File: config.mk
export PLATFORM = asap7
export DESIGN_NAME = ps_setpoint_mux
export DESIGN_NICKNAME = d
export VERILOG_FILES = /design/src/rtl/ps_setpoint_mux.sv
export SDC_FILE = /design/constraint.sdc
export NUM_CORES = 1
export LEC_CHECK = 0
export ABC_AREA = 1
export BUFFER_PORTS_ARGS = -buffer_cell BUFx2_ASAP7_75t_R
export CAP_MARGIN = 20
export CORE_MARGIN = 1.2
export CORE_UTILIZATION = 44
export CORNER = TC
export CTS_CLUSTER_DIAMETER = 15
export DETAILED_ROUTE_END_ITERATION = 8
export PLACE_DENSITY = 0.8
export SYNTH_ARGS = -nofsm -noshare
export SYNTH_HDL_FRONTEND = slang
export SYNTH_SLANG_ARGS = --single-unit
export TNS_END_PERCENT = 5
File: constraint.sdc
# times in ps, capacitances in fF
create_clock -name sysClk -period 310 [get_ports sysClk]
set_clock_uncertainty 20 [all_clocks]
set_input_delay 46.5 -clock sysClk [delete_from_list [all_inputs] [get_ports sysClk]]
set_output_delay 46.5 -clock sysClk [all_outputs]
set_load 5 [all_outputs]
File: src/rtl/ps_setpoint_mux.sv
`default_nettype none
// ============================================================================
// Module      : ps_setpoint_mux
// Description : Switches the power-supply link between the FOFB setpoint
//               stream and the AWG stream. Ownership changes only at packet
//               boundaries unless a pending switch times out. The selected
//               stream is forwarded with one registered cycle of latency.
//               Length errors, dropped FOFB packets and forced switches are
//               reported through a CSR.
// Revision    : 1.0 - initial release
// ============================================================================
module ps_setpoint_mux #(
    parameter int SETPOINT_COUNT = -1,
    parameter int DATA_WIDTH     = 32,
    parameter int SWITCH_TIMEOUT = 100000
) (
    input  logic                  sysClk,
    input  logic                  sysReset_n,
    input  logic                  csrStrobe,
    input  logic [DATA_WIDTH-1:0] GPIO_OUT,
    output logic [DATA_WIDTH-1:0] status,
    input  logic [DATA_WIDTH-1:0] fofbTDATA,
    input  logic                  fofbTVALID,
    input  logic                  fofbTLAST,
    input  logic [DATA_WIDTH-1:0] awgTDATA,
    input  logic                  awgTVALID,
    input  logic                  awgTLAST,
    input  logic                  AWGrequest,
    output logic                  AWGenabled,
    output logic [DATA_WIDTH-1:0] psTDATA,
    output logic                  psTVALID,
    output logic                  psTLAST,
    output logic                  psTUSER
);

    // Out-of-range parameters are clamped so the counters always elaborate.
    localparam int SP_CNT = (SETPOINT_COUNT < 2) ? 2 : SETPOINT_COUNT;
    localparam int WC_W   = $clog2(SP_CNT + 1);
    localparam logic [WC_W-1:0] WC_MAX  = WC_W'(SP_CNT);
    localparam logic [WC_W-1:0] WC_LAST = WC_W'(SP_CNT - 1);

    localparam int TO_CNT = (SWITCH_TIMEOUT < 1) ? 1 : SWITCH_TIMEOUT;
    localparam int TO_W   = $clog2(TO_CNT + 1);
    localparam logic [TO_W-1:0] TO_LAST = TO_W'(TO_CNT - 1);

    localparam logic [0:0] ST_FOFB = 1'b0;
    localparam logic [0:0] ST_AWG  = 1'b1;

    // FSM and pending-switch counter
    logic [0:0]      state_q, state_d;
    logic [TO_W-1:0] pendCnt_q, pendCnt_d;
    logic            wantSwitch, naturalOk, timeoutHit, switchNow, forcedSwitch;

    // Per-source packet tracking
    logic            fofbInPkt_q, fofbInPkt_d, awgInPkt_q, awgInPkt_d;
    logic [WC_W-1:0] fofbWc_q, fofbWc_d, awgWc_q, awgWc_d;
    logic            fofbSync_q, fofbSync_d, awgSync_q, awgSync_d;
    logic            fofbLastBeat, awgLastBeat;
    logic            fofbBoundary, awgBoundary;
    logic            fofbErr, awgErr;

    // CSR counters
    logic [7:0]      dropped_q, dropped_d;
    logic [7:0]      lenErr_q, lenErr_d;
    logic            timeout_q, timeout_d;
    logic            csrClear;
    logic [1:0]      lenInc;
    logic [8:0]      lenSum;

    // Registered output stream
    logic [DATA_WIDTH-1:0] psData_q;
    logic                  psValid_q, psLast_q, psUser_q;

    // State register and pending-switch counter
    always_ff @(posedge sysClk) begin
        if (!sysReset_n) begin
            state_q   <= ST_FOFB;
            pendCnt_q <= '0;
        end else begin
            state_q   <= state_d;
            pendCnt_q <= pendCnt_d;
        end
    end

    // Next state: switch at a boundary of the current owner, or when the
    // request has waited long enough that the open packet is abandoned.
    always_comb begin
        state_d      = state_q;
        wantSwitch   = (state_q == ST_FOFB) ? AWGrequest : !AWGrequest;
        naturalOk    = (state_q == ST_FOFB) ? fofbBoundary : awgBoundary;
        timeoutHit   = (pendCnt_q == TO_LAST);
        switchNow    = wantSwitch && (naturalOk || timeoutHit);
        forcedSwitch = switchNow && !naturalOk;
        if (switchNow) begin
            state_d = (state_q == ST_FOFB) ? ST_AWG : ST_FOFB;
        end
        pendCnt_d = (wantSwitch && !switchNow) ? pendCnt_q + 1'b1 : '0;
    end

    // FSM outputs
    always_comb begin
        AWGenabled = (state_q == ST_AWG);
    end

    // Packet tracking for both sources, including post-reset resync so a
    // packet truncated by reset is never counted as a length error.
    always_comb begin
        fofbLastBeat = fofbTVALID && fofbTLAST;
        awgLastBeat  = awgTVALID && awgTLAST;
        fofbBoundary = (!fofbInPkt_q && !fofbTVALID) || fofbLastBeat;
        awgBoundary  = (!awgInPkt_q && !awgTVALID) || awgLastBeat;

        fofbInPkt_d = fofbTVALID ? !fofbTLAST : fofbInPkt_q;
        awgInPkt_d  = awgTVALID ? !awgTLAST : awgInPkt_q;

        fofbWc_d = fofbWc_q;
        if (fofbLastBeat) begin
            fofbWc_d = '0;
        end else if (fofbTVALID && (fofbWc_q != WC_MAX)) begin
            fofbWc_d = fofbWc_q + 1'b1;
        end

        awgWc_d = awgWc_q;
        if (awgLastBeat) begin
            awgWc_d = '0;
        end else if (awgTVALID && (awgWc_q != WC_MAX)) begin
            awgWc_d = awgWc_q + 1'b1;
        end

        fofbErr    = fofbSync_q && fofbLastBeat && (fofbWc_q != WC_LAST);
        awgErr     = awgSync_q && awgLastBeat && (awgWc_q != WC_LAST);
        fofbSync_d = fofbSync_q || fofbBoundary;
        awgSync_d  = awgSync_q || awgBoundary;
    end

    // CSR counter updates; a clear beats a simultaneous increment.
    always_comb begin
        csrClear = csrStrobe && GPIO_OUT[0];
        lenInc   = {1'b0, fofbErr} + {1'b0, awgErr};
        lenSum   = {1'b0, lenErr_q} + {7'b0, lenInc};

        dropped_d = dropped_q;
        if (fofbLastBeat && (state_q == ST_AWG) && (dropped_q != 8'hFF)) begin
            dropped_d = dropped_q + 1'b1;
        end
        lenErr_d  = lenSum[8] ? 8'hFF : lenSum[7:0];
        timeout_d = timeout_q || forcedSwitch;

        if (csrClear) begin
            dropped_d = '0;
            lenErr_d  = '0;
            timeout_d = 1'b0;
        end
    end

    // Tracking and CSR registers
    always_ff @(posedge sysClk) begin
        if (!sysReset_n) begin
            fofbInPkt_q <= 1'b0;
            awgInPkt_q  <= 1'b0;
            fofbWc_q    <= '0;
            awgWc_q     <= '0;
            fofbSync_q  <= 1'b0;
            awgSync_q   <= 1'b0;
            dropped_q   <= '0;
            lenErr_q    <= '0;
            timeout_q   <= 1'b0;
        end else begin
            fofbInPkt_q <= fofbInPkt_d;
            awgInPkt_q  <= awgInPkt_d;
            fofbWc_q    <= fofbWc_d;
            awgWc_q     <= awgWc_d;
            fofbSync_q  <= fofbSync_d;
            awgSync_q   <= awgSync_d;
            dropped_q   <= dropped_d;
            lenErr_q    <= lenErr_d;
            timeout_q   <= timeout_d;
        end
    end

    // Forward the stream selected by the current registered state.
    always_ff @(posedge sysClk) begin
        if (!sysReset_n) begin
            psData_q  <= '0;
            psValid_q <= 1'b0;
            psLast_q  <= 1'b0;
            psUser_q  <= 1'b0;
        end else if (state_q == ST_AWG) begin
            psData_q  <= awgTDATA;
            psValid_q <= awgTVALID;
            psLast_q  <= awgTLAST && awgTVALID;
            psUser_q  <= 1'b1;
        end else begin
            psData_q  <= fofbTDATA;
            psValid_q <= fofbTVALID;
            psLast_q  <= fofbTLAST && fofbTVALID;
            psUser_q  <= 1'b0;
        end
    end

    // Output and status wiring
    always_comb begin
        psTDATA  = psData_q;
        psTVALID = psValid_q;
        psTLAST  = psLast_q;
        psTUSER  = psUser_q;
        status   = {AWGenabled, AWGrequest, fofbInPkt_q, awgInPkt_q, timeout_q,
                    11'b0, lenErr_q, dropped_q};
    end

endmodule
`default_nettype wire
==> insert_results.sql, run 1 <==
INSERT INTO impl_metrics (metric_group, metric, value, unit) VALUES
('power', 'p_leak', '64.0', 'nW'),
('global_route', 'first_pass_grt_wire_length', '2050', 'um'),
('routing', 'drt_iter0_markers', '51', ''),
('cts', 'cts_tree', 'done', ''),
('synthesis', 'synthesis.area_per_instance', '0.132', 'um2'),
('die', 'die_w', '13.1', 'um'),
('power', 'total_internal_power', '437', 'uW'),
('routing', 'avgViaCountPerCell', '5.91', ''),
('run_status', 'violated_checks', 'negative setup slack', ''),
('global_route', 'number_of_global_route_vias_before_repair', '4226', ''),
('layout', 'area_growth', '45.3', '%'),
('power', 'peak_supply_drop', '4900', 'uV'),
('global_route', 'overflow', '0', ''),
('layout', 'fraction_of_final_layout_cells_sized_beyond_drive_strength_1', '53.3', '%'),
('setup_path', 'cpMaxStageDelayCell', 'DFFHQNx1', ''),
('synthesis', 'post_synth_main_area_contributors', 'DFFHQNx1 45%, AO22x1 8.6%, INVx1 7.4%', ''),
('placement', 'count_of_buffers_inserted_at_the_top_level_ports', '129', ''),
('sta', 'timing_max_transition_violations_final', '0', ''),
('cts', 'worst_setup_hold_path_clk_slew', '36', 'ps'),
('power', 'share_seq_of_total_power', '52.2', '%'),
('setup_path', 'worst_path_max_fanout', '6', ''),
('sta', 'time_the_worst_path_needs_with_i_o_delays_and_setup', '313', 'ps'),
('power', 'p_per_area', '8450', 'mW/mm2'),
('sta', 'unrepaired_setup_endpoints_after_global_routing', 'yes', ''),
('synthesis', 'post_synth_inst_count', '379', ''),
('routing', 'ant_nets', '0', ''),
('power', 'comb_power_share', '23.7', '%'),
('synthesis', 'synth_top_cell_by_area', 'DFFHQNx1', ''),
('run_status', 'status', 'complete, but fails checks', ''),
('die', 'floorplan.die.height', '13.1', 'um'),
('sta', 'finalWorstSetupSlack', '-3.49', 'ps'),
('sta', 'period_share', '101', '%'),
('setup_path', 'critical-path-top-cell-by-count', 'NOR2x1', ''),
('power', 'power.switching_fraction', '28.8', '%'),
('global_route', 'grt.total_usage', '9.49', '%'),
('synthesis', 'netlist_area', '50.1', 'um2'),
('setup_path', 'crit_path_start_kind', 'register', ''),
('global_route', 'grt_start_max_net_pins', '35', ''),
('placement', 'detailed_place_hpwl', '823', 'um'),
('synthesis', 'synth_common_cells', '85 x INVx1, 78 x DFFHQNx1, 33 x AO22x1', ''),
('routing', 'first_pass_iters', '4', ''),
('layout', 'nets', '760', ''),
('layout', 'fillers', '442', ''),
('routing', 'route.detailed.wl_per_inst', '1.87', 'um'),
('synthesis', 'synth_flop_cell', 'DFFHQNx1', ''),
('synthesis', 'synth.top_cell.area_share', '45.4', '%'),
('setup_path', 'critical_path_arrival', '347', 'ps'),
('layout', 'insertedDiodeCount', '0', ''),
('die', 'io_pins', '172', ''),
('placement', 'preCtsSetupSlack', '-29.7', 'ps'),
('setup_path', 'critical_path.endpoint_type', 'register', ''),
('run', 'cap_violations', '0', ''),
('synthesis', 'post_synthesis_sequential_area_ratio', '45.4', '%'),
('cts', 'htree_levels', '3', ''),
('die', 'placementRows', '38', ''),
('synthesis', 'ys_ff_latch', '78', ''),
('die', 'initial_core_utilization', '46.1', '%'),
('cts', 'ctsLongestPathBuffers', '2', ''),
('power', 'clock_power_share', '24.0', '%'),
('synthesis', 'ys_warn_count', '1', ''),
('setup_path', 'critical-path-max-stage-delay', '60', 'ps'),
('die', 'dieArea', '171', 'um2'),
('cts', 'tritoncts_num_sinks', '78', ''),
('layout', 'final_design_area_no_fill', '72.8', 'um2'),
('synthesis', 'postSynth.asyncResetShare', '0', '%'),
('sta', 'maxClockFrequency', '3190', 'MHz'),
('sta', 'final-hold-violation-count', '0', ''),
('sta', 'setup_viol', '6', ''),
('cts', 'clkLatencyLatePin', '65', 'ps'),
('routing', 'drc_errors', '0', ''),
('placement', 'gpl.final_weighted_congestion', '0.536', '');
-- worst max-delay path: cells and delay by family (launching register included) --
kind	cells	cell delay, ps
flops	1	60
simple gates	5	123
buf+inv	1	17
compound gates	2	55
fa+ha+maj	1	25
-- routing by layer --
| metal | wire, um | vias to the layer above | global-route usage [%] | share of wire, % |
|---|---|---|---|---|
| M4 | 211 | 74 | 3.91 | 15 |
| M1 | - | 1727 | - | - |
| M2 | 466 | 2187 | 20.1 | 34 |
| M7 | 0 | - | 0 | 0 |
| M6 | 0 | 0 | 0 | 0 |
| M3 | 620 | 347 | 18.8 | 45 |
| M5 | 71 | 0 | 3.64 | 5.2 |
-- logic make-up after synthesis --
group                    after synthesis  share of synthesized area (%)
AO/OA/AOI/OAI                         84                           19.4
XOR/XNOR                               6                           1.92
adder cells (fa/ha/maj)                1                          0.407
buffers and inverters                117                           12.3
flip-flops                            78                           45.4
other                                  1                         0.0873
AND/OR/NAND/NOR                       92                           20.5
-- stage by stage --
stage / power [mW] / setup TNS (ps) / std cells / hold WS, ps
2_1_floorplan: 0.406 / -43.3 / 389 / 31.4
3_3_place_gp: 0.440 / -174 / 584 / 32.8
3_5_place_dp: 0.441 / -207 / 584 / 33.2
4_1_cts: 0.608 / -14.9 / 721 / -7.82
5_1_grt: 0.631 / -85.2 / 734 / 0.895
6_report: 0.615 / -18.3 / 734 / 6.69
-- power groups by stage --
stage | clock, mW | combinational [mW] | sequential, mW
final | 0.148 | 0.146 | 0.321
after global routing | 0.158 | 0.151 | 0.321
after CTS | 0.149 | 0.138 | 0.320
after detailed placement | 0 | 0.108 | 0.333
after global placement | 0 | 0.107 | 0.333
after floorplan | 0 | 0.0740 | 0.332
-- final timing paths --
check                     start             to  slack (ps)  cells after the start
setup / recovery    fofbWc_q[1]    lenErr_q[2]          -3                      9
hold reg to reg   pendCnt_q[15]  pendCnt_q[15]          32                      1
setup reg to reg    fofbWc_q[1]    lenErr_q[2]          -3                      9
hold / removal       sysReset_n    fofbInPkt_q           7                      3
-- cell usage in the layout, fill, tap and decap left out --
cell type    n
AO32x1       1
NAND3x2      1
BUFx2      275
FAx1         1
OA21x2      14
XOR2x2       6
OAI21x1      5
NOR2x1      16
BUFx10       1
AND3x4       9
AND3x1       8
BUFx3       15
AO21x1      15
NAND3x1      4
NOR3x1       5
AOI21x1     10
AND2x4       1
AND4x1       3
INVx1       85
OR4x1        2
BUFx6f       3
AND2x2      10
OA211x2      5
DFFHQNx1    78
AOI211x1     1
NAND2x1     22
TIELOx1     11
OR3x1        7
AO22x1      33
NAND2x2      2
INVx3        1
INVx2        6
NOR2x2       2
-- repair_timing --
action                     in CTS  in global routing
setup buffers                   2                  0
resized for setup               1                  0
hold buffers                  121                 13
hold endpoints to repair       38                 13
pin swaps                       3                  0
cloned                          0                  0
setup endpoints to repair       7                  8
-- registers in the layout, summed over array words and instances, names as in the netlist --
| name | cells |
|---|---|
| psTUSER | 1 |
| fofbInPkt_q | 1 |
| fofbWc_q | 2 |
| psTLAST | 1 |
| lenErr_q | 8 |
| AWGenabled | 1 |
| pendCnt_q | 17 |
| dropped_q | 8 |
| awgInPkt_q | 1 |
| timeout_q | 1 |
| psTDATA | 32 |
| psTVALID | 1 |
| awgWc_q | 2 |
| awgSync_q | 1 |
| fofbSync_q | 1 |
-- cell type report --
cell class                 instances  area (um2)  share of cell area, %
clock buffer                      13        1.08                   1.48
timing repair buffer             281        20.9                   28.8
tie                               11       0.481                  0.661
tap                               76        2.22                   3.05
clock inverter                     1      0.0729                  0.100
sequential                        78        22.7                   31.3
multi-input combinational        183        21.2                   29.1
inverter                          91        4.07                   5.59
(Power assumes the default switching activity.)
==> run 2, diff against run 1 <==
- CORE_ASPECT_RATIO: not set -> 0.6
==> run 2 against run 1 <==
The run still ends with negative setup slack unresolved. First-iteration DRC count decreased by 27%. Sequential share of layout area increased by 0.069 points. Total power increased by 9.6%. Clock power increased by 41%. Register-to-register slack got worse by 7 ps. Worst hold slack improved by 1.5 ps. Non-clock buffer count decreased by 5. Utilization decreased by 1.7 points. Final cell count decreased by 2.6%. Worst setup slack got worse by 6.8 ps. Die area increased by 0.98%. Flip-flop and latch count unchanged. Critical path type unchanged. Critical endpoint unchanged.
==> insert_results.sql, run 2 (synthesis results as in run 1) <==
INSERT INTO impl_metrics (metric_group, metric, value, unit) VALUES
('run', 'cap_violations', '0', ''),
('die', 'dieArea', '173', 'um2'),
('layout', 'final-seq-area', '22.7', 'um2'),
('power', 'p_leak', '64.5', 'nW'),
('sta', 'time_the_worst_path_needs_with_i_o_delays_and_setup', '320', 'ps'),
('die', 'die_w', '16.2', 'um'),
('layout', 'nets', '755', ''),
('layout', 'area_growth', '44.9', '%'),
('layout', 'fillers', '463', ''),
('setup_path', 'worst_path_max_fanout', '6', ''),
('cts', 'cts-root-buf', 'BUFx4', ''),
('placement', 'detailed_place_hpwl', '836', 'um'),
('cts', 'clkLatencyLatePin', '64', 'ps'),
('worst_hold_path', 'holdCritPathClass', 'primary input to register', ''),
('sta', 'timing.setup.tns', '-64.1', 'ps'),
('sta', 'slew_at_the_pin_closest_to_its_max_slew_limit', '95.4', 'ps'),
('cts', 'cts_tree', 'done', ''),
('routing', 'route.detailed.wl_per_inst', '1.81', 'um'),
('sta', 'final-hold-violation-count', '0', ''),
('routing', 'first_pass_iters', '3', ''),
('die', 'initial_core_utilization', '45.1', '%'),
('cts', 'ctsLongestPathBuffers', '2', ''),
('routing', 'drt_iter0_markers', '37', ''),
('die', 'placementRows', '30', ''),
('sta', 'maxSlewHeadroom', '70.2', '%'),
('routing', 'routed-wl-m4', '144', 'um'),
('cts', 'tritoncts_num_sinks', '78', ''),
('worst_hold_path', 'worstHoldEndpoint', 'psTVALID', ''),
('global_route', 'grt_start_max_net_pins', '35', ''),
('setup_path', 'reg2reg_from', 'fofbWc_q[1]', ''),
('placement', 'gpl.final_weighted_congestion', '0.525', ''),
('sta', 'timing_max_transition_violations_final', '0', ''),
('sta', 'maxClockFrequency', '3120', 'MHz'),
('worst_hold_path', 'hold_path_depth', '3', ''),
('die', 'fp.coreArea', '111', 'um2'),
('die', 'io_pins', '172', ''),
('sta', 'period_share', '103', '%'),
('cts', 'htree_levels', '3', ''),
('global_route', 'overflow', '0', ''),
('setup_path', 'critical_path.endpoint_type', 'register', ''),
('routing', 'routed_wirelength', '1290', 'um'),
('setup_path', 'r2r-end', 'lenErr_q[2]', ''),
('setup_path', 'regToRegSetupSlack', '-10', 'ps'),
('routing', 'detail_route.wirelength.m2', '509', 'um'),
('sta', 'unrepaired_setup_endpoints_after_global_routing', 'yes', ''),
('run_status', 'status', 'complete, but fails checks', ''),
('setup_path', 'cp_data_required_time', '342', 'ps'),
('routing', 'avgViaCountPerCell', '6.02', ''),
('setup_path', 'crit_path_start_kind', 'register', ''),
('power', 'p_per_area', '9280', 'mW/mm2'),
('layout', 'multi_input_area', '21.2', 'um2'),
('routing', 'm3RoutedLength', '568', 'um'),
('global_route', 'grt.total_usage', '8.88', '%'),
('layout', 'layout.cells.most_common', 'BUFx2', ''),
('routing', 'drc_errors', '0', ''),
('sta', 'setup_viol', '8', ''),
('layout', 'mostFrequentLayoutCells', '261 x BUFx2, 85 x INVx1, 78 x DFFHQNx1, 33 x AO22x1, 22 x NAND2x1', ''),
('layout', 'largest_register_ffs', '32', ''),
('layout', 'post-route-util', '65.4', '%'),
('cts', 'cts_made_buffers', '9', ''),
('setup_path', 'worst_r2r_path_depth', '9', ''),
('die', 'floorplan.die.height', '10.7', 'um'),
('global_route', 'first_pass_grt_wire_length', '1960', 'um'),
('routing', 'routed-via-count', '4302', ''),
('setup_path', 'critical_path_arrival', '352', 'ps'),
('run_status', 'violated_checks', 'negative setup slack', ''),
('placement', 'count_of_buffers_inserted_at_the_top_level_ports', '129', ''),
('sta', 'finalWorstSetupSlack', '-10.2', 'ps'),
('setup_path', 'timing.setup.critical_path_class', 'register to register', ''),
('power', 'peak_supply_drop', '3930', 'uV'),
('placement', 'preCtsSetupSlack', '-35.0', 'ps'),
('cts', 'worst_setup_hold_path_clk_slew', '24', 'ps'),
('worst_hold_path', 'timing.hold.worst.start', 'awgTVALID', ''),
('layout', 'fraction_of_final_layout_cells_sized_beyond_drive_strength_1', '53.1', '%'),
('global_route', 'number_of_global_route_vias_before_repair', '4163', ''),
('layout', 'insertedDiodeCount', '0', ''),
('routing', 'ant_nets', '0', '');
[run 2: worst max path at each step]
stage / startpoint / to / slack (ps) / cells past startpoint
4_1_cts: fofbWc_q[1] / lenErr_q[1] / -9 / 9
3_3_place_gp: fofbTVALID / lenErr_q[5] / -29 / 11
2_1_floorplan: awgWc_q[0] / lenErr_q[0] / -7 / 9
5_1_grt: fofbWc_q[1] / lenErr_q[2] / -20 / 9
6_report: fofbWc_q[1] / lenErr_q[2] / -10 / 9
3_5_place_dp: fofbTVALID / lenErr_q[1] / -35 / 11
[run 2: repair_timing]
action | 4_1_cts | 5_1_grt
endpoints found under the setup margin | 7 | 8
pin swaps | 3 | 0
hold buffers | 118 | 13
hold endpoints to repair | 35 | 13
setup buffers | 2 | 0
resized for setup | 1 | 0
[run 2: area by class of cell]
class                           count  area share [%]
Sequential cell                    78            31.3
Tie cell                           11           0.663
Inverter                           91            5.60
Clock buffer                       11            1.97
Timing Repair Buffer              276            28.2
Tap cell                           60            2.41
Clock inverter                      5           0.663
Multi-Input combinational cell    183            29.2
[run 2: routing by layer]
| layer | part of all wire (%) | track usage (%) |
|---|---|---|
| M2 | 39 | 19.9 |
| M3 | 44 | 17.0 |
| M4 | 11 | 3.70 |
| M5 | 5.4 | 2.87 |
| M6 | 0 | 0 |
| M7 | 0 | 0 |
[run 2: through the flow]
stage	area (um2)	total power [mW]	instances	hold WS, ps
after floorplan	50.5	0.406	389	31.4
after global placement	60.9	0.440	566	32.7
after detailed placement	60.9	0.441	566	33.4
after CTS	71.7	0.672	702	-3.80
after global routing	72.6	0.693	715	4.24
final	72.6	0.673	715	8.18
[run 2: power by group]
group,internal [mW],switching (mW)
logic,0.0694,0.0735
registers,0.314,0.00699
clock network,0.0967,0.113
[run 2: critical path: stages, from the launching register on]
cell	delay (ps)
DFFHQNx1	61
INVx1	18
OA211x2	34
FAx1	26
NOR2x1	22
NAND2x1	19
OR4x1	41
NOR2x1	17
AND2x4	26
OA21x2	22
==> run 3, diff against run 2 <==
- GPL_TIMING_DRIVEN: not set -> 0
- TNS_END_PERCENT: 5 -> not set
==> run 3 against run 2 <==
The run still ends with negative setup slack unresolved. Sequential power about the same. Die area unchanged. Combinational power increased by 3%. Non-clock buffer count increased by 16. Critical path depth unchanged. Wire length increased by 0.70%. Worst hold slack got worse by 1.8 ps. Final cell count increased by 2.1%. Largest power group unchanged. Highest routed layer unchanged.
==> insert_results.sql, run 3 (synthesis results as in run 1) <==
INSERT INTO impl_metrics (metric_group, metric, value, unit) VALUES
('run_status', 'status', 'complete, but fails checks', ''),
('run_status', 'violated_checks', 'negative setup slack', ''),
('setup_path', 'critical-path-top-cell-by-count', 'NOR2x1', ''),
('placement', 'detailed_place_hpwl', '846', 'um'),
('power', 'switching_power', '183', 'uW'),
('global_route', 'overflow', '0', ''),
('setup_path', 'timing.critical_path.buf_inv', '1', ''),
('sta', 'maxSlewHeadroom', '80.9', '%'),
('global_route', 'grt_start_max_net_pins', '13', ''),
('sta', 'setup_viol', '8', ''),
('layout', 'largest_register_ffs', '32', ''),
('cts', 'htree_levels', '3', ''),
('layout', 'area_growth', '46.6', '%'),
('power', 'share_seq_of_total_power', '48.7', '%'),
('worst_hold_path', 'holdCritPathClass', 'primary input to register', ''),
('sta', 'timing_max_transition_violations_final', '0', ''),
('layout', 'layout.cells.most_common', 'BUFx2', ''),
('global_route', 'grt_use_m4', '3.14', '%'),
('global_route', 'grt.m2_usage', '20.0', '%'),
('global_route', 'first_pass_grt_wire_length', '2000', 'um'),
('routing', 'routed-via-count', '4354', ''),
('die', 'initial_core_utilization', '45.1', '%'),
('cts', 'cts-root-buf', 'BUFx4', ''),
('setup_path', 'sequence_of_cells_on_the_critical_path', 'INVx1, OA211x2, FAx1, NOR2x1, NAND2x1, OR4x1, NOR2x1, AND2x4, OA21x2', ''),
('cts', 'cts_resized', '0', ''),
('cts', 'ctsLongestPathBuffers', '2', ''),
('layout', 'insertedDiodeCount', '0', ''),
('layout', 'final_design_area_no_fill', '73.5', 'um2'),
('die', 'io_pins', '172', ''),
('cts', 'cts_made_buffers', '9', ''),
('routing', 'drc_errors', '0', ''),
('worst_hold_path', 'timing.hold.worst.start', 'fofbTLAST', ''),
('die', 'fp.coreArea', '111', 'um2'),
('setup_path', 'critical_path.endpoint_type', 'register', ''),
('placement', 'placed_cell_area', '61.7', 'um2'),
('placement', 'gpl.final_weighted_congestion', '0.543', ''),
('routing', 'avgViaCountPerCell', '5.96', ''),
('layout', 'fillers', '496', ''),
('cts', 'tritoncts_num_sinks', '78', ''),
('cts', 'clkLatencyLatePin', '63', 'ps'),
('sta', 'period_share', '105', '%'),
('routing', 'route.detailed.wl_per_inst', '1.78', 'um'),
('placement', 'count_of_buffers_inserted_at_the_top_level_ports', '128', ''),
('power', 'clock_power_share', '28.9', '%'),
('power', 'p_leak', '65.8', 'nW'),
('setup_path', 'timing.setup.critical_path_class', 'register to register', ''),
('global_route', 'grt_busiest_layer', 'M2', ''),
('die', 'dieArea', '173', 'um2'),
('power', 'total_internal_power', '475', 'uW'),
('cts', 'worst_setup_hold_path_clk_slew', '25', 'ps'),
('routing', 'ant_nets', '0', ''),
('sta', 'slew_at_the_pin_closest_to_its_max_slew_limit', '61.1', 'ps'),
('setup_path', 'cp_top_family', 'simple AND/OR/NAND/NOR gates', ''),
('die', 'placementRows', '30', ''),
('routing', 'routed_wirelength', '1300', 'um'),
('sta', 'finalWorstSetupSlack', '-14.1', 'ps'),
('layout', 'final-seq-area', '22.7', 'um2'),
('setup_path', 'reg2reg_from', 'fofbWc_q[1]', ''),
('power', 'power.switching_fraction', '27.8', '%'),
('layout', 'fraction_of_final_layout_cells_sized_beyond_drive_strength_1', '54.2', '%'),
('setup_path', 'beginning_of_the_critical_path', 'fofbWc_q[1]', ''),
('layout', 'multi_input_area', '21.2', 'um2'),
('power', 'comb_power_share', '22.3', '%'),
('sta', 'unrepaired_setup_endpoints_after_global_routing', 'yes', ''),
('setup_path', 'cpMaxStageDelayCell', 'DFFHQNx1', ''),
('routing', 'drt_iter0_markers', '78', ''),
('setup_path', 'critical-path-max-stage-delay', '62', 'ps'),
('setup_path', 'critical_path_arrival', '356', 'ps'),
('power', 'report.power.total', '659', 'uW'),
('power', 'peak_supply_drop', '3000', 'uV'),
('layout', 'mostFrequentLayoutCells', '286 x BUFx2, 85 x INVx1, 78 x DFFHQNx1, 33 x AO22x1, 22 x NAND2x1', ''),
('die', 'floorplan.die.height', '10.7', 'um'),
('global_route', 'grt.total_usage', '9.11', '%'),
('sta', 'final-hold-violation-count', '0', ''),
('sta', 'maxClockFrequency', '3090', 'MHz'),
('power', 'p_per_area', '8970', 'mW/mm2'),
('global_route', 'number_of_global_route_vias_before_repair', '4219', ''),
('cts', 'cts_tree', 'done', ''),
('layout', 'nets', '771', ''),
('global_route', 'm3_usage', '18.1', '%'),
('setup_path', 'crit_path_start_kind', 'register', ''),
('setup_path', 'cp_data_required_time', '342', 'ps'),
('sta', 'time_the_worst_path_needs_with_i_o_delays_and_setup', '324', 'ps'),
('setup_path', 'worst_path_max_fanout', '6', ''),
('die', 'die_w', '16.2', 'um'),
('run', 'cap_violations', '0', ''),
('routing', 'first_pass_iters', '4', '');
-- run 3: changes by cell type in the layout (fill, tap and decap cells not counted), sizes merged --
cell,previous run,this run
BUF,287,305
INV,96,93
-- run 3: through the flow --
step                utilization (%)  hold WS, ps  setup TNS, ps  cells  worst slack (ps)
floorplan                         -         31.4          -17.7    389             -2.95
global placement               55.5         32.9           -331    577             -47.3
detailed placement             55.5         33.8           -353    577             -50.4
CTS                            65.1        -2.12          -78.0    715             -11.3
global route                   66.1         4.06           -192    730             -26.1
finish                         66.1         6.36          -96.0    730             -14.1
-- run 3: final cells by class --
cell class                      count  share of cell area [%]
Multi-Input combinational cell    183                    28.8
Tap cell                           60                    2.38
Clock inverter                      2                   0.238
Inverter                           91                    5.54
Timing Repair Buffer              266                    26.5
Sequential cell                    78                    31.0
Clock buffer                       13                    2.00
Tie cell                           11                   0.655
Buffer                             26                    2.88
-- run 3: power groups by stage --
stage               registers (mW)  clock network (mW)  logic [mW]
floorplan                    0.332                   0      0.0740
global placement             0.333                   0       0.110
detailed placement           0.333                   0       0.111
CTS                          0.321               0.193       0.141
global route                 0.322               0.202       0.153
finish                       0.321               0.191       0.147
-- run 3: layer usage --
metal / share of wire, % / wire, um
M7: 0 / 0
M4: 11 / 140
M5: 5.5 / 71
M3: 46 / 597
M2: 38 / 493
M6: 0 / 0
-- run 3: repair_timing --
action	4_1_cts	5_1_grt
pin swaps	3	1
setup endpoints to repair	7	8
hold buffers	120	13
hold endpoints to repair	38	13
setup buffers	3	2
-- run 3: worst paths after layout --
| check | cells after the start | slack (ps) | endpoint |
|---|---|---|---|
| hold / removal | 4 | 6 | fofbWc_q[1] |
| setup reg to reg | 9 | -14 | lenErr_q[2] |
| setup / recovery | 9 | -14 | lenErr_q[2] |
| hold reg to reg | 1 | 33 | lenErr_q[6] |
-- run 3: worst min-delay path, delay by kind of cell --
family                 cells  cell delay (ps)
AND/OR/NAND/NOR            3               44
buffers and inverters      1               15
